==> src/rtl/tetris_pkg.sv <==
// -----------------------------------------------------------------------------
// tetris_pkg
// Shared types and constants for the falling-piece movement logic.
//   POS_W    : width of every position/rotation field
//   ROT_MASK : keeps rotation in 0..3 (bits [1:0])
//   state_t  : movement controller FSM states
//   move_t   : kind of candidate move under check
//   rot_next : clockwise rotation step with wrap 3 -> 0
// -----------------------------------------------------------------------------
package tetris_pkg;

    localparam int POS_W = 10;
    localparam logic [POS_W-1:0] ROT_MASK = 10'h003;

    typedef enum logic [2:0] {
        ST_IDLE      = 3'd0,
        ST_CHECK     = 3'd1,
        ST_COMMIT    = 3'd2,
        ST_LOCK      = 3'd3,
        ST_SPAWN_CHK = 3'd4,
        ST_RESPAWN   = 3'd5,
        ST_OVER      = 3'd6
    } state_t;

    typedef enum logic [1:0] {
        MV_DOWN  = 2'd0,
        MV_ROT   = 2'd1,
        MV_LEFT  = 2'd2,
        MV_RIGHT = 2'd3
    } move_t;

    function automatic logic [POS_W-1:0] rot_next(input logic [POS_W-1:0] rot);
        return (rot + 10'd1) & ROT_MASK;
    endfunction

endpackage

==> src/rtl/chk_handshake.sv <==
// -----------------------------------------------------------------------------
// chk_handshake
// Owns the collision-check request level and its timeout counter.
// A start pulse raises the request on the next cycle; the request stays high
// until the checker acks or CHK_TIMEOUT cycles pass without an ack, in which
// case the candidate is reported as a hit.
// Ports:
//   clk, rst : clock, synchronous active-high reset
//   i_start  : begin a new check (request rises next cycle)
//   i_ack    : checker result valid pulse
//   i_hit    : checker collision result, valid with i_ack
//   o_req    : request level to the checker (registered)
//   o_done   : check finished this cycle (ack or timeout)
//   o_hit    : result for this check, valid with o_done
// -----------------------------------------------------------------------------
module chk_handshake #(
    parameter int CHK_TIMEOUT = 15,
    parameter int TO_W        = 4
) (
    input  logic clk,
    input  logic rst,
    input  logic i_start,
    input  logic i_ack,
    input  logic i_hit,
    output logic o_req,
    output logic o_done,
    output logic o_hit
);

    // Last busy cycle index: the request is held for exactly CHK_TIMEOUT cycles.
    localparam logic [TO_W-1:0] TO_LAST = TO_W'(CHK_TIMEOUT - 1);

    logic            r_busy;
    logic [TO_W-1:0] r_cnt;

    // Completion decode: an ack wins over a timeout in the same cycle.
    always_comb begin
        o_done = 1'b0;
        o_hit  = 1'b0;
        if (r_busy) begin
            if (i_ack) begin
                o_done = 1'b1;
                o_hit  = i_hit;
            end else if (r_cnt == TO_LAST) begin
                o_done = 1'b1;
                o_hit  = 1'b1;
            end else begin
                o_done = 1'b0;
            end
        end else begin
            o_done = 1'b0;
        end
    end

    // Request level and wait counter.
    always_ff @(posedge clk) begin
        if (rst) begin
            r_busy <= 1'b0;
            r_cnt  <= '0;
        end else if (i_start) begin
            r_busy <= 1'b1;
            r_cnt  <= '0;
        end else if (o_done) begin
            r_busy <= 1'b0;
            r_cnt  <= '0;
        end else if (r_busy) begin
            r_cnt  <= r_cnt + TO_W'(1);
        end else begin
            r_cnt  <= r_cnt;
        end
    end

    assign o_req = r_busy;

endmodule

==> src/rtl/block_move_ctrl.sv <==
// -----------------------------------------------------------------------------
// block_move_ctrl
// Movement controller for the falling piece. Turns button pulses and the
// gravity tick into candidate moves, has each checked by the board collision
// checker, and commits only legal ones. A blocked down move locks the piece,
// then the spawn position is checked to respawn or declare game over.
// Ports:
//   clk, rst                    : clock, synchronous active-high reset
//   btn_left/right/rot          : move request pulses (honoured only in IDLE)
//   fall_tick                   : gravity pulse (remembered if busy)
//   cur_x/cur_y/cur_rot         : current piece position from position register
//   chk_req, chk_x/y/rot        : collision-check request and candidate
//   chk_ack, chk_hit            : checker result pulse and collision flag
//   new_x/y/rot, refresh        : committed position and its 1-cycle strobe
//   lock                        : 1-cycle strobe to write the piece into board
//   pos_reset                   : 1-cycle respawn strobe to position register
//   game_over                   : sticky flag, cleared only by rst
// -----------------------------------------------------------------------------
module block_move_ctrl
    import tetris_pkg::*;
#(
    parameter logic [9:0] SPAWN_X     = 10'd9,
    parameter int         CHK_TIMEOUT = 15,
    parameter int         TO_W        = 4
) (
    input  logic             clk,
    input  logic             rst,
    input  logic             btn_left,
    input  logic             btn_right,
    input  logic             btn_rot,
    input  logic             fall_tick,
    input  logic [POS_W-1:0] cur_x,
    input  logic [POS_W-1:0] cur_y,
    input  logic [POS_W-1:0] cur_rot,
    output logic             chk_req,
    output logic [POS_W-1:0] chk_x,
    output logic [POS_W-1:0] chk_y,
    output logic [POS_W-1:0] chk_rot,
    input  logic             chk_ack,
    input  logic             chk_hit,
    output logic [POS_W-1:0] new_x,
    output logic [POS_W-1:0] new_y,
    output logic [POS_W-1:0] new_rot,
    output logic             refresh,
    output logic             lock,
    output logic             pos_reset,
    output logic             game_over
);

    state_t           r_state;
    move_t            r_mv;
    logic             r_fall_pend;
    logic [POS_W-1:0] r_chk_x, r_chk_y, r_chk_rot;
    logic [POS_W-1:0] r_new_x, r_new_y, r_new_rot;
    logic             r_refresh, r_lock, r_pos_reset, r_game_over;

    logic             w_evt;
    move_t            w_mv;
    logic [POS_W-1:0] w_cx, w_cy, w_crot;
    logic             w_start, w_done, w_hit;

    // Candidate selection in priority order: gravity, rotate, left, right.
    always_comb begin
        w_evt  = 1'b0;
        w_mv   = MV_DOWN;
        w_cx   = cur_x;
        w_cy   = cur_y;
        w_crot = cur_rot;
        if (r_fall_pend || fall_tick) begin
            w_evt = 1'b1;
            w_mv  = MV_DOWN;
            w_cy  = cur_y + 10'd1;
        end else if (btn_rot) begin
            w_evt  = 1'b1;
            w_mv   = MV_ROT;
            w_crot = rot_next(cur_rot);
        end else if (btn_left) begin
            // The left wall is known locally, so column 0 never goes to the checker.
            w_evt = (cur_x != 10'd0);
            w_mv  = MV_LEFT;
            w_cx  = cur_x - 10'd1;
        end else if (btn_right) begin
            w_evt = 1'b1;
            w_mv  = MV_RIGHT;
            w_cx  = cur_x + 10'd1;
        end else begin
            w_evt = 1'b0;
        end
    end

    // A new handshake starts on an accepted move or on the way into the spawn check.
    always_comb begin
        if (r_state == ST_IDLE) begin
            w_start = w_evt;
        end else if (r_state == ST_LOCK) begin
            w_start = 1'b1;
        end else begin
            w_start = 1'b0;
        end
    end

    chk_handshake #(
        .CHK_TIMEOUT (CHK_TIMEOUT),
        .TO_W        (TO_W)
    ) u_hs (
        .clk     (clk),
        .rst     (rst),
        .i_start (w_start),
        .i_ack   (chk_ack),
        .i_hit   (chk_hit),
        .o_req   (chk_req),
        .o_done  (w_done),
        .o_hit   (w_hit)
    );

    // Gravity memory: ticks seen while busy are replayed once IDLE is reached.
    always_ff @(posedge clk) begin
        if (rst) begin
            r_fall_pend <= 1'b0;
        end else if (r_state == ST_IDLE) begin
            if (w_evt && (w_mv == MV_DOWN)) begin
                r_fall_pend <= 1'b0;
            end else begin
                r_fall_pend <= r_fall_pend;
            end
        end else if ((r_state != ST_OVER) && fall_tick) begin
            r_fall_pend <= 1'b1;
        end else begin
            r_fall_pend <= r_fall_pend;
        end
    end

    // Main FSM with registered candidate, commit data and strobes.
    always_ff @(posedge clk) begin
        if (rst) begin
            r_state     <= ST_IDLE;
            r_mv        <= MV_DOWN;
            r_chk_x     <= '0;
            r_chk_y     <= '0;
            r_chk_rot   <= '0;
            r_new_x     <= '0;
            r_new_y     <= '0;
            r_new_rot   <= '0;
            r_refresh   <= 1'b0;
            r_lock      <= 1'b0;
            r_pos_reset <= 1'b0;
            r_game_over <= 1'b0;
        end else begin
            // Strobes default low so each lasts exactly one cycle.
            r_refresh   <= 1'b0;
            r_lock      <= 1'b0;
            r_pos_reset <= 1'b0;
            case (r_state)
                ST_IDLE: begin
                    if (w_evt) begin
                        r_chk_x   <= w_cx;
                        r_chk_y   <= w_cy;
                        r_chk_rot <= w_crot;
                        r_mv      <= w_mv;
                        r_state   <= ST_CHECK;
                    end else begin
                        r_state   <= ST_IDLE;
                    end
                end
                ST_CHECK: begin
                    if (w_done && !w_hit) begin
                        r_new_x   <= r_chk_x;
                        r_new_y   <= r_chk_y;
                        r_new_rot <= r_chk_rot;
                        r_refresh <= 1'b1;
                        r_state   <= ST_COMMIT;
                    end else if (w_done && (r_mv == MV_DOWN)) begin
                        r_lock    <= 1'b1;
                        r_state   <= ST_LOCK;
                    end else if (w_done) begin
                        r_state   <= ST_IDLE;
                    end else begin
                        r_state   <= ST_CHECK;
                    end
                end
                ST_COMMIT: begin
                    r_state <= ST_IDLE;
                end
                ST_LOCK: begin
                    r_chk_x   <= SPAWN_X;
                    r_chk_y   <= '0;
                    r_chk_rot <= '0;
                    r_state   <= ST_SPAWN_CHK;
                end
                ST_SPAWN_CHK: begin
                    if (w_done && !w_hit) begin
                        r_pos_reset <= 1'b1;
                        r_state     <= ST_RESPAWN;
                    end else if (w_done) begin
                        r_pos_reset <= 1'b1;
                        r_game_over <= 1'b1;
                        r_state     <= ST_OVER;
                    end else begin
                        r_state     <= ST_SPAWN_CHK;
                    end
                end
                ST_RESPAWN: begin
                    r_state <= ST_IDLE;
                end
                ST_OVER: begin
                    r_state <= ST_OVER;
                end
                default: begin
                    r_state <= ST_IDLE;
                end
            endcase
        end
    end

    assign chk_x     = r_chk_x;
    assign chk_y     = r_chk_y;
    assign chk_rot   = r_chk_rot;
    assign new_x     = r_new_x;
    assign new_y     = r_new_y;
    assign new_rot   = r_new_rot;
    assign refresh   = r_refresh;
    assign lock      = r_lock;
    assign pos_reset = r_pos_reset;
    assign game_over = r_game_over;

endmodule

==> config.mk <==
export PLATFORM = asap7
export DESIGN_NAME = block_move_ctrl
export DESIGN_NICKNAME = d
export VERILOG_FILES = /design/src/rtl/tetris_pkg.sv /design/src/rtl/chk_handshake.sv /design/src/rtl/block_move_ctrl.sv
export SDC_FILE = /design/constraint.sdc
export NUM_CORES = 1
export LEC_CHECK = 0
export BUFFER_PORTS_ARGS = -buffer_cell BUFx2_ASAP7_75t_R
export CAP_MARGIN = 20
export CORE_MARGIN = 2
export CORE_UTILIZATION = 45
export CORNER = WC
export CTS_CLUSTER_DIAMETER = 30
export DETAILED_ROUTE_END_ITERATION = 16
export GPL_TIMING_DRIVEN = 1
export PLACE_DENSITY = 0.69
export SLEW_MARGIN = 40
export SYNTH_ARGS = -nofsm -noshare
export SYNTH_HDL_FRONTEND = slang
export SYNTH_SLANG_ARGS = --single-unit
==> constraint.sdc <==
# times in ps, capacitances in fF
create_clock -name clk -period 890 [get_ports clk]
set_clock_uncertainty 15 [all_clocks]
set_input_delay 133.5 -clock clk [delete_from_list [all_inputs] [get_ports clk]]
set_output_delay 133.5 -clock clk [all_outputs]
set_load 2 [all_outputs]
# Yosys cells after proc, flatten, opt, wreduce, memory -nomap -nowiden
# Index checks and enable logic that the tools add are counted.
dict set report op_classes {
  bitwise 3
  n_eq_ne 8
  n_mux 44
  add_sub_neg 5
  n_reduce_logical 22
}
# operator count
set ops {}
lappend ops {{$mux 10} 10}
lappend ops {{$pmux 10 s2} 3}
lappend ops {{$mux 1} 22}
lappend ops {{$add 10x1->10 const B} 2}
lappend ops {{$mux 2} 8}
lappend ops {{$pmux 3 s5} 1}
lappend ops {{$reduce_bool 10->1} 1}
lappend ops {{$sub 10x1->10 const B} 1}
lappend ops {{$reduce_and 2->1} 4}
lappend ops {{$eq 3x3->1 const B} 2}
lappend ops {{$reduce_bool 2->1} 3}
lappend ops {{$reduce_or 3->1} 2}
lappend ops {{$add 4x1->4 const B} 1}
lappend ops {{$eq 4x4->1 const B} 1}
lappend ops {{$logic_and 1x1->1} 4}
lappend ops {{$logic_not 2->1} 2}
lappend ops {{$reduce_or 2->1} 2}
lappend ops {{$eq 3x1->1 const B} 1}
lappend ops {{$eq 3x2->1 const B} 1}
lappend ops {{$logic_not 3->1} 1}
lappend ops {{$ne 3x3->1 const B} 1}
lappend ops {{$not 1->1} 3}
lappend ops {{$reduce_and 3->1} 1}
lappend ops {{$add 2x1->2 const B} 1}
lappend ops {{4 further kinds} 4}
dict set report word_totals {
  ff_bits 75
}

# Logic depth before layout (Yosys ltp)
# Gate-level depths: netlist of run 1.
dict set report depth {
  word_depth 8
  mapped_depth 9
  depth_no_buf 6
}

# By module
# Synthesis of run 1 repeated with hierarchy kept, for this count alone.
dict set report unflattened {
  hier_cells 521
  area_unflattened_um2 61.848
}
# mod area_each_um2 n_inst cells_per_inst seq_area_each_um2
set by_module_without_submodules {}
lappend by_module_without_submodules {block_move_ctrl 57.620 1 486 20.412}
lappend by_module_without_submodules {chk_handshake 4.228 1 35 1.458}

# Worst setup path before layout of run 1
# OpenSTA, ideal clock, no wires.
dict set report synth_path {
  path_type {input-to-reg}
  from {input port cur_x[0]}
  to {register r_chk_rot[8], in the netlist chk_rot[8]}
  cell_stages 8
  required_ps 847.2
  setup_slack_ps 390.0
  setup_time_ps 27.8
  arrival_ps 457.1
  path_cell_list {BUFx6f -> OR4x2 -> NOR2x2 -> OR2x2 -> AO221x2 -> BUFx6f -> AO32x1 -> AND2x4}
}
dict set report synth_between {
  elab_chain_len 6
}
# element line_no
set synth_rtl {}
lappend synth_rtl {{start: declaration} block_move_ctrl.sv:32} ;# input logic [POS_W-1:0] cur_x,
lappend synth_rtl {{$reduce_bool 10->1} block_move_ctrl.sv:79} ;# w_evt = (cur_x != 10'd0);
lappend synth_rtl {{$mux 1} block_move_ctrl.sv:77} ;# end else if (btn_left) begin
lappend synth_rtl {{$mux 1} block_move_ctrl.sv:73} ;# end else if (btn_rot) begin
lappend synth_rtl {{$mux 1} block_move_ctrl.sv:69} ;# if (r_fall_pend || fall_tick) begin
lappend synth_rtl {{$ne 2x2->1 (no source line)} -}
lappend synth_rtl {{$reduce_and 2->1 (no source line)} -}
lappend synth_rtl {{end signal: assignment} block_move_ctrl.sv:158} ;# r_chk_rot <= w_crot;
lappend synth_rtl {{end: declaration} block_move_ctrl.sv:53} ;# logic [POS_W-1:0] r_chk_x, r_chk_y, r_chk_rot;
# Every way passes these cells.
# A chain may end at the register's enable or synchronous reset.

# Final worst setup path of run 1
dict set report layout_path {
  from {register r_fall_pend}
  to {register u_hs.r_cnt[2]}
}
dict set report layout_between {
  elab_chain_len 4
}
# element line_no
set layout_rtl {}
lappend layout_rtl {{start: declaration} block_move_ctrl.sv:52} ;# logic r_fall_pend;
lappend layout_rtl {{start signal: assignment} block_move_ctrl.sv:124} ;# r_fall_pend <= r_fall_pend;
lappend layout_rtl {{start signal: assignment} block_move_ctrl.sv:129} ;# r_fall_pend <= r_fall_pend;
lappend layout_rtl {{$logic_or 1x1->1} block_move_ctrl.sv:69}
lappend layout_rtl {{$mux 1} block_move_ctrl.sv:69}
lappend layout_rtl {{$mux 1} block_move_ctrl.sv:93} ;# if (r_state == ST_IDLE) begin
lappend layout_rtl {{$reduce_or 3->1 (no source line)} -}
lappend layout_rtl {{end signal: assignment} chk_handshake.sv:67} ;# r_cnt <= r_cnt + TO_W'(1);
lappend layout_rtl {{end signal: assignment} chk_handshake.sv:69} ;# r_cnt <= r_cnt;
lappend layout_rtl {{end: declaration} chk_handshake.sv:34} ;# logic [TO_W-1:0] r_cnt;
# Every way passes these cells.

==> results by group, run 1 <==
Floorplanning
  • Die area: 238 um^2
  • Ports: 103
  • Die Wd: 15.4 um
  • CORE AREA: 126 um^2
  • Number of core rows: 41
  • Initial Util: 46.8%
  • Die H: 15.4 um

CTS
  • Htree depth: 3
  • CTS tree: built
  • Clock latency on the worst-skew pair: 92 ps
  • Root Buffer: BUFx4
  • Reg clk slew, reported paths: 34 ps
  • Clock Path Buffers: 2
  • CTS Hold Buffers Added: 0
  • Total setup buffers inserted after CTS: 0
  • CTS resizes: 0
  • Clock sinks: 75
  • Num CTS Buffers: 9

Yosys
  • Syn nets: 511
  • Top area cells in the synthesized netlist: DFFHQNx1, OA211x2, INVx1
  • Synthesized area per cell: 0.124 um^2
  • Post-synthesis sequential area ratio: 37.2%
  • Synth top area share: 37.2%
  • Top_reg_cell synth: DFFHQNx1
  • Mapped Area: 58.7 um^2
  • Seq cells post-synth: 75
  • Synth async-reset ratio: 0%
  • Synthesis Warnings: 1
  • Post-synth top area cell: DFFHQNx1
  • Unique masters post-synth: 38
  • Mapped Cells: 473

GRT
  • Largest net degree at the start of global routing: 39
  • First-pass GRT wire length: 2000 um
  • Global route overflow: 0
  • Tot GR Track Use: 6.48%
  • Layer with the highest usage: M2
  • Global routing usage on M2: 14.6%
  • GR Util M3: 11.7%
  • M4 Use GR: 3.14%
  • Vias in the first global route: 3856

STA
  • Final period util: 55.9%
  • Final min period: 497 ps
  • Max-slew violation count: 0
  • Slew margin rel.: 49.2%
  • Final setup fails: 0
  • RSZ-0062 raised after global routing: no
  • Slew @ Worst Pin: 162 ps
  • Fmax: 2.01 GHz
  • Setup tns final: 0 ps
  • Final hold violations: 0

Route
  • Vias per std cell: 6.75
  • Detailed Routing Iterations Pass 1: 4
  • M3 WL: 558 um
  • DRT iter0 DRCs: 87
  • DRC viols: 0
  • Vias post-DR: 4173
  • WL per Instance: 2.09 um
  • M2 Wirelength: 536 um
  • M4 wire length: 130 um
  • Total Wirelength: 1290 um
  • Routed Antenna Nets: 0

Critical path
  • CP required: 945 ps
  • Setup crit end kind: register
  • Worst EP arrival: 552 ps
  • Critical path type: reg -> reg
  • Crit start category: register
  • Peak fanout along the critical path: 25

Finish
  • Share of layout cells above drive strength 1: 45.5%
  • Ant. Diodes: 0
  • Final core utilization: 52.9%
  • Nets: 570
  • Area delta synth->final: 13.0%

Placed design
  • Count of input and output buffers: 102
  • Gpl congestion: 0.537
  • Post-DP HPWL: 980 um

Power
  • Lkg Pwr: 0.858 uW
  • Max rail drop VDD: 926 uV
  • PwrDens: 2930 nW/um^2

Worst hold path
  • Hold Crit Class: reg -> reg

Run status
  • Status: completed

Run
  • MaxCap Viol Count: 0
-- cells by family after synthesis --
logic type             synth area share [%]
XOR/XNOR                               6.28
AO/OA/AOI/OAI                          23.9
buffers and inverters                  15.5
flip-flops                             37.2
AND/OR/NAND/NOR                        17.1
-- cell type report --
type,instances,area [um^2]
timing repair buffer,110,8.31
inverter,93,4.14
fill,687,59.2
clock buffer,15,1.90
tap,82,2.39
sequential,75,21.9
multi-input combinational,243,27.8
-- synth_stat cells, drive strengths merged, types with 8 or more instances --
| master | n |
|---|---|
| BUF | 62 |
| AO22 | 10 |
| DFFHQN | 75 |
| OR3 | 9 |
| AND3 | 16 |
| OR4 | 9 |
| AO21 | 41 |
| XOR2 | 12 |
| XNOR2 | 11 |
| OA21 | 8 |
| AO32 | 12 |
| OR2 | 8 |
| OA211 | 36 |
| NAND2 | 14 |
| INV | 93 |
| AND2 | 21 |
-- critical path: stages (launching register included) --
cell      delay [ps]
DFFHQNx1         101
AND3x1            82
OA211x2           54
AO221x2          112
AND2x4            60
AND4x2            50
-- per-stage QoR --
stage | setup slack (ps) | total power, uW | cells | cell area, um^2 | hold WS [ps]
after floorplan | 390 | 131 | 473 | 58.7 | 59.3
after CTS | 347 | 194 | 614 | 65.8 | 62.0
after global routing | 380 | 200 | 618 | 66.4 | 63.9
after detailed placement | 274 | 140 | 599 | 63.9 | 61.8
final | 393 | 194 | 618 | 66.4 | 61.8
after global placement | 279 | 139 | 599 | 63.9 | 61.5
-- sequential cells by signal, summed over array words and instances, names as in the netlist, 2 cells and up --
name        count
chk_rot        10
chk_x          10
chk_y          10
new_rot        10
new_x          10
new_y          10
u_hs.r_cnt      4
r_state         3
r_mv            2
-- where the power goes --
| group | internal [uW] | total [uW] | switching (uW) | leakage (uW) |
|---|---|---|---|---|
| sequential | 86.6 | 89.5 | 2.71 | 0.199 |
| combinational | 22.3 | 47.8 | 24.9 | 0.626 |
| clock | 30.8 | 56.9 | 26.0 | 0.0337 |
-- routing by layer --
metal  part of all wire, %  vias up
M5                     5.0        0
M3                      43      229
M2                      42     2216
M4                      10       61
M1                       -     1667
M7                       0        -
M6                       0        0
-- placed cells by master, fill, tap and decap left out, drive strengths merged --
| master | synthesis | layout |
|---|---|---|
| AND2 | 21 | 21 |
| AND3 | 16 | 16 |
| AND4 | 7 | 7 |
| AND5 | 4 | 4 |
| AO21 | 41 | 41 |
| AO22 | 10 | 10 |
| AO221 | 1 | 1 |
| AO32 | 12 | 12 |
| AO33 | 1 | 1 |
| AOI21 | 5 | 5 |
| AOI22 | 1 | 1 |
| AOI221 | 2 | 2 |
| BUF | 62 | 125 |
| DFFHQN | 75 | 75 |
| INV | 93 | 93 |
| NAND2 | 14 | 14 |
| NOR2 | 6 | 6 |
| OA21 | 8 | 8 |
| OA211 | 36 | 36 |
| OA31 | 1 | 1 |
| OAI21 | 2 | 2 |
| OAI22 | 5 | 5 |
| OR2 | 8 | 8 |
| OR3 | 9 | 9 |
| OR4 | 9 | 9 |
| OR5 | 1 | 1 |
| XNOR2 | 11 | 11 |
| XOR2 | 12 | 12 |
-- path summary, 6_finish.rpt --
kind,startpoint,end,slack (ps),cells past startpoint
setup / recovery,r_fall_pend,u_hs.r_cnt[2],393,5
hold reg to reg,chk_x[6],chk_x[6],62,1
hold / removal,chk_x[6],chk_x[6],62,1
setup reg to reg,r_fall_pend,u_hs.r_cnt[2],393,5
Note: power is estimated with default switching activity, not from simulation.
==> inputs of run 2 (changes only) <==
--- a/config.mk
+++ b/config.mk
@@ -5,6 +5,7 @@
 export SDC_FILE = /design/constraint.sdc
 export NUM_CORES = 1
 export LEC_CHECK = 0
+export ABC_AREA = 1
 export BUFFER_PORTS_ARGS = -buffer_cell BUFx2_ASAP7_75t_R
 export CAP_MARGIN = 20
 export CORE_MARGIN = 2
@@ -13,7 +14,7 @@
 export CTS_CLUSTER_DIAMETER = 30
 export DETAILED_ROUTE_END_ITERATION = 16
 export GPL_TIMING_DRIVEN = 1
-export PLACE_DENSITY = 0.69
+export PLACE_DENSITY = 0.72
 export SLEW_MARGIN = 40
 export SYNTH_ARGS = -nofsm -noshare
 export SYNTH_HDL_FRONTEND = slang
==> constraint.sdc (replaced) <==
# times in ps, capacitances in fF
create_clock -name clk -period 400 [get_ports clk]
set_clock_uncertainty 15 [all_clocks]
set_input_delay 60 -clock clk [delete_from_list [all_inputs] [get_ports clk]]
set_output_delay 60 -clock clk [all_outputs]
set_load 2 [all_outputs]
==> results by group, run 2 <==
Floorplanning
  • Ports: 103 (unchanged)
  • Die area: 237 um^2 (-0.45%)
  • Die H: 15.4 um (-0.23%)
  • Die Wd: 15.4 um (-0.23%)
  • Number of core rows: 41 (unchanged)
  • CORE AREA: 125 um^2 (-0.48%)
  • Initial Util: 46.7% (-0.067 points)

Yosys
  • Mapped Cells: 488 (+3.2%)
  • Top area cells in the synthesized netlist: DFFHQNx1, OA21x2, AOI21x1
  • Top_reg_cell synth: DFFHQNx1
  • Synth top area share: 37.5% (+0.23 points)
  • Synth top cells by count: INVx1, DFFHQNx1, OA21x2
  • Unique masters post-synth: 29 (-24%)
  • Post-synth top area cell: DFFHQNx1
  • Synthesized area per cell: 0.120 um^2 (-3.7%)
  • Count leader, synth: INVx1
  • Synthesis Warnings: 1 (unchanged)
  • Synth async-reset ratio: 0% (unchanged)
  • Mapped Area: 58.4 um^2 (-0.62%)
  • Post-synthesis sequential area ratio: 37.5% (+0.23 points)
  • Syn nets: 526 (+2.9%)
  • Seq cells post-synth: 75 (unchanged)

Power
  • Register share of total power: 40.6% (-5.5 points)
  • Cell internal pwr: 353 uW (+150%)
  • Tot Pwr: 525 uW (+170%)
  • Switching pwr: 172 uW (+220%)
  • Lkg Pwr: 0.965 uW (+13%)
  • Max rail drop VDD: 4730 uV (+410%)
  • Logic pwr share: 35.3% (+11 points)
  • Switching share of power: 32.7% (+5.1 points)
  • PwrDens: 7120 nW/um^2 (+140%)
  • Clock network power share: 24.1% (-5.2 points)

Critical path
  • Critical path type: reg -> reg
  • Peak fanout along the critical path: 11 (-56%)
  • Crit start category: register
  • Setup crit end kind: register
  • CP required: 456 ps (-489 ps)
  • Worst EP arrival: 449 ps (-104 ps)
  • Worst path max stage delay: 95 ps (-17 ps)
  • Crit-path slowest cell: DFFHQNx1
  • Worst path bufs/invs: 2 (+2)
  • Cell Chain, Critical Path: NAND2x2 > NOR2x2 > NAND3x1 > OAI21x1 > BUFx3 > BUFx6f > NOR2x1 > AO21x1 > AND2x2
  • Worst path top cell family by delay: simple AND/OR/NAND/NOR gates

STA
  • Final min period: 393 ps (-105 ps)
  • Final hold violations: 0 (unchanged)
  • Max-slew violation count: 0 (unchanged)
  • Slew margin rel.: 69.0% (+20 points)
  • Final period util: 98.1% (+42 points)
  • Slew @ Worst Pin: 99.3 ps (-63.2 ps)
  • Final setup fails: 0 (unchanged)
  • Setup ws final: 7.46 ps (-385 ps)
  • Fmax: 2.55 GHz (+27%)
  • RSZ-0062 raised after global routing: yes

CTS
  • Reg clk slew, reported paths: 35 ps (about the same)
  • CTS tree: built
  • Clock Path Buffers: 2 (unchanged)
  • Htree depth: 3 (unchanged)
  • Num CTS Buffers: 9 (unchanged)
  • Clock sinks: 75 (unchanged)
  • Root Buffer: BUFx4
  • Clock latency on the worst-skew pair: 91 ps (about the same)

Placed design
  • Instance area at placement: 70.3 um^2 (+10%)
  • Post-DP HPWL: 1060 um (+8.1%)
  • Pre-CTS worst setup slack: -15.2 ps (-289 ps)
  • Gpl congestion: 0.548 (+2.1%)
  • Count of input and output buffers: 102 (unchanged)

GRT
  • First-pass GRT wire length: 2020 um (+0.95%)
  • Largest net degree at the start of global routing: 31 (-21%)
  • Tot GR Track Use: 6.71% (+0.23 points)
  • GR Util M3: 13.7% (+2.1 points)
  • Global routing usage on M2: 13.8% (-0.75 points)
  • Layer with the highest usage: M2
  • Vias in the first global route: 4213 (+9.3%)
  • Global route overflow: 0 (unchanged)
  • M4 Use GR: 2.23% (-0.91 points)

Route
  • DRC viols: 0 (unchanged)
  • WL per Instance: 1.77 um (-15%)
  • Vias post-DR: 4445 (+6.5%)
  • Total Wirelength: 1290 um (about the same)
  • Detailed Routing Iterations Pass 1: 4 (unchanged)
  • Vias per std cell: 6.11 (-9.6%)
  • Routed Antenna Nets: 0 (unchanged)
  • DRT iter0 DRCs: 38 (-56%)

Run
  • MaxCap Viol Count: 0 (unchanged)

Finish
  • Final core utilization: 59.1% (+6.2 points)
  • Most frequent cells in the layout: BUFx2, INVx1, DFFHQNx1, OA21x2
  • Share of layout cells above drive strength 1: 48.0% (+2.5 points)
  • Final Instance Area: 73.8 um^2 (+11%)
  • Ant. Diodes: 0 (unchanged)
  • Area delta synth->final: 26.4%
  • Commonest non-fill, non-tap cell in the layout: BUFx2
  • Nets: 679 (+19%)

Worst hold path
  • Hold Crit Class: in -> reg

Run status
  • Status: completed
==> run 2: changes by cell type in the layout (fill, tap and decap cells not counted), moves of 12 or more <==
cell | before | now
AND2x2 | 5 | 17
AND2x4 | 16 | 0
AO21x1 | 41 | 9
AO32x1 | 12 | 0
AOI21x1 | 5 | 40
BUFx2 | 109 | 149
INVx2 | 3 | 15
NAND2x1 | 12 | 40
NOR2x1 | 5 | 26
OA211x2 | 36 | 3
OA21x2 | 8 | 70
==> run 2: kinds of logic after synthesis <==
logic type / Yosys count / share of synthesized area, %
buf+inv: 124 / 11.1
flops: 75 / 37.5
compound gates: 136 / 25.2
xor+xnor: 10 / 2.75
simple gates: 143 / 23.4
==> run 2: worst register-to-register path, stage delays in order, from the launching register on <==
cell and delay, ps:
DFFHQNx1 95, NAND2x2 40, NOR2x2 24, NAND3x1 23, OAI21x1 30, BUFx3 40, BUFx6f 33, NOR2x1 18
AO21x1 24, AND2x2 29
==> run 2: worst paths after layout <==
check,endpoint,slack [ps],cells after the start,from
setup / recovery,chk_y[3],7,9,r_fall_pend
hold / removal,chk_rot[5],4,4,cur_rot[5]
setup reg to reg,chk_y[3],7,9,r_fall_pend
hold reg to reg,chk_x[3],64,1,chk_x[3]
==> run 2: area by class of cell <==
cell class	instances	area, um^2
multi-input cells	289	30.0
well taps	82	2.39
repair buffers	163	12.8
inverters	103	4.75
fillers	687	51.1
clock inverters	2	0.175
clock buffers	14	1.78
flip-flops and latches	75	21.9
==> run 2: timing repair <==
action | CTS | global route
hold buffers | 7 | 2
pin swaps | 3 | 3
hold endpoints to repair | 7 | 2
gates resized for setup | 2 | 5
gates cloned | 0 | 0
setup endpoints to repair | 23 | 25
setup buffers | 2 | 1
==> run 2: power by group through the flow <==
stage	logic (uW)	registers, uW	clock network, uW
floorplan	134	220	0
global placement	178	220	0
detailed placement	180	220	0
CTS	183	213	129
global route	196	214	134
finish	185	213	127
==> run 2: stage by stage <==
step                      setup TNS (ps)  instances  hold WS, ps
after floorplan                    -1056        488         60.6
after global placement             -11.9        698         63.7
after detailed placement           -70.3        698         64.8
after CTS                              0        723        0.923
after global routing               -76.8        728         1.80
final                                  0        728         4.08
==> run 2: metal layers <==
layer  vias to the layer above  routed length (um)  part of all wire, %
M1                        1843                   -                    -
M2                        2301                 480                   37
M3                         221                 624                   48
M4                          80                 108                  8.4
M5                           0                  78                  6.0
M6                           0                   0                    0
M7                           -                   0                    0
==> inputs of run 3 (changes only) <==
==> constraint.sdc (replaced) <==
# times in ps, capacitances in fF
create_clock -name clk -period 400 [get_ports clk]
set_clock_uncertainty 15 [all_clocks]
set_input_delay 60 -clock clk [delete_from_list [all_inputs] [get_ports clk]]
set_output_delay 60 -clock clk [all_outputs]
set_load 0.5 [all_outputs]
==> results by group, run 3 (synthesis gave the netlist of run 2 again) <==
Run status
  • Status: completed

GRT
  • Vias in the first global route: 4267 (+1.3%)
  • Tot GR Track Use: 6.55% (-0.15 points)
  • First-pass GRT wire length: 2010 um (-0.49%)
  • Global route overflow: 0 (unchanged)
  • Largest net degree at the start of global routing: 27 (-13%)

Finish
  • Final core utilization: 59.4% (+0.30 points)
  • Ant. Diodes: 0 (unchanged)
  • Fillers: 677 (-1.5%)
  • Fin cells: 730 (+0.27%)
  • Commonest non-fill, non-tap cell in the layout: BUFx2
  • Final Instance Area: 74.2 um^2 (+0.51%)
  • Most frequent cells in the layout: BUFx2, INVx1, DFFHQNx1, OA21x2
  • Area delta synth->final: 27.1%
  • Reg area: 21.9 um^2 (unchanged)
  • Multi-input logic area: 30.2 um^2 (+0.44%)
  • Nets: 681 (+0.29%)
  • Share of layout cells above drive strength 1: 48.6% (+0.62 points)

Placed design
  • Placed Cells incl. Taps: 697 (-0.14%)
  • Count of input and output buffers: 102 (unchanged)
  • Gpl congestion: 0.570 (+4.0%)
  • Post-DP HPWL: 1060 um (+0.14%)
  • Instance area at placement: 70.3 um^2 (about the same)

Floorplanning
  • Die area: 237 um^2 (unchanged)
  • Number of core rows: 41 (unchanged)
  • Initial Util: 46.7% (unchanged)
  • CORE AREA: 125 um^2 (unchanged)
  • Die H: 15.4 um (unchanged)
  • Die Wd: 15.4 um (unchanged)
  • Ports: 103 (unchanged)

Power
  • Switching share of power: 30.8% (-1.9 points)
  • Max rail drop VDD: 4550 uV (-3.7%)
  • Switching pwr: 164 uW (-4.4%)
  • Register share of total power: 40.0% (-0.6 points)
  • Logic pwr share: 33.9% (-1.4 points)
  • Lkg Pwr: 0.971 uW (+0.63%)
  • Cell internal pwr: 368 uW (+4.3%)
  • Clock network power share: 26.1% (+2.0 points)
  • PwrDens: 7180 nW/um^2 (+0.96%)

CTS
  • Clock sinks: 75 (unchanged)
  • Num CTS Buffers: 9 (unchanged)
  • Htree depth: 3 (unchanged)
  • CTS tree: built
  • Clock latency on the worst-skew pair: 91 ps (about the same)
  • Reg clk slew, reported paths: 35 ps (about the same)
  • Clock Path Buffers: 2 (unchanged)
  • Root Buffer: BUFx4

STA
  • Worst hold slack: 2.79 ps (-1.29 ps)
  • RSZ-0062 raised after global routing: yes
  • Slew @ Worst Pin: 176 ps (+77.0 ps)
  • Final min period: 393 ps (+0.762 ps)
  • Max-slew violation count: 0 (unchanged)
  • Fmax: 2.54 GHz (-0.19%)
  • Final period util: 98.3% (+0.19 points)
  • Final hold violations: 0 (unchanged)
  • Setup tns final: 0 ps (unchanged)
  • Slew margin rel.: 44.9% (-24 points)
  • Final setup fails: 0 (unchanged)

Route
  • WL per Instance: 1.76 um (-0.97%)
  • Detailed Routing Iterations Pass 1: 2 (-2)
  • Vias per std cell: 6.05 (-0.90%)
  • Vias post-DR: 4417 (-0.63%)
  • Total Wirelength: 1280 um (-0.70%)
  • Routed Antenna Nets: 0 (unchanged)
  • DRT iter0 DRCs: 117 (+210%)
  • DRC viols: 0 (unchanged)

Critical path
  • Critical path type: reg -> reg
  • Worst EP arrival: 445 ps (-4 ps)
  • R2R depth: 8 (-1)
  • Crit start category: register
  • Worst path max stage delay: 98 ps (+2 ps)
  • Crit-path slowest cell: DFFHQNx1
  • Setup slack, reg-to-reg: 7 ps (about the same)
  • CP required: 452 ps (-5 ps)
  • Setup crit end kind: register
  • Peak fanout along the critical path: 6 (-5)
  • Cell Chain, Critical Path: NAND2x2 > NOR2x2 > NAND3x1 > OAI21x1 > BUFx6f > BUFx3 > OR3x1 > AOI21x1

Worst hold path
  • Hold path depth: 4 (unchanged)
  • Hold Crit Class: in -> reg

Run
  • MaxCap Viol Count: 0 (unchanged)
==> run 3: changes by cell type in the layout (fill, tap and decap cells not counted), moves of 2 or more <==
cell / change
BUFx2: -6
BUFx3: +4
BUFx4f: +3
BUFx6f: +3
INVx2: +2
==> run 3: final timing paths <==
kind | startpoint | to
worst min-delay path | cur_rot[3] | chk_rot[3]
worst max register to register | r_fall_pend | chk_rot[5]
worst min register to register | chk_x[3] | chk_x[3]
worst max-delay path | r_fall_pend | chk_rot[5]
==> run 3: through the flow <==
stage               power [uW]  setup slack (ps)
floorplan                  345             -46.1
global route               551             -5.63
CTS                        530             -2.57
detailed placement         393             -5.10
global placement           391              2.34
finish                     533              6.70
==> run 3: cell type report <==
type	instances	share of cell area [%]
inverter	103	6.41
clock inverter	1	0.0983
clock buffer	15	2.85
sequential	75	29.5
timing repair buffer	165	17.2
multi-input combinational	289	40.7
tap	82	3.22
==> run 3: power groups by stage <==
stage                     clock network [uW]  logic, uW  registers [uW]
after floorplan                            0        125             220
after global placement                     0        171             220
after detailed placement                   0        173             220
after CTS                                141        176             213
after global routing                     146        191             214
final                                    139        181             213
==> run 3: layer usage <==
| layer | vias to the layer above | GRT usage (%) | wire (um) |
|---|---|---|---|
| M2 | 2286 | 13.4 | 471 |
| M5 | 0 | 2.70 | 82 |
| M7 | - | 0 | 0 |
| M4 | 73 | 1.69 | 94 |
| M6 | 0 | 0 | 0 |
| M1 | 1847 | - | - |
| M3 | 211 | 14.0 | 634 |
==> run 3: critical path: cells and delay by family (launching register included) <==
| kind | cells | cell delay [ps] |
|---|---|---|
| buffers and inverters | 2 | 78 |
| DFF | 1 | 98 |
| AOI/OAI and AO/OA | 2 | 48 |
| and+or+nand+nor | 4 | 129 |
==> run 3: what timing repair did <==
action	4_1_cts	5_1_grt
setup buffers	2	5
hold endpoints to repair	6	1
pin swaps	3	6
cloned	0	2
hold buffers	7	1
gates resized for setup	1	11
endpoints found under the setup margin	20	35
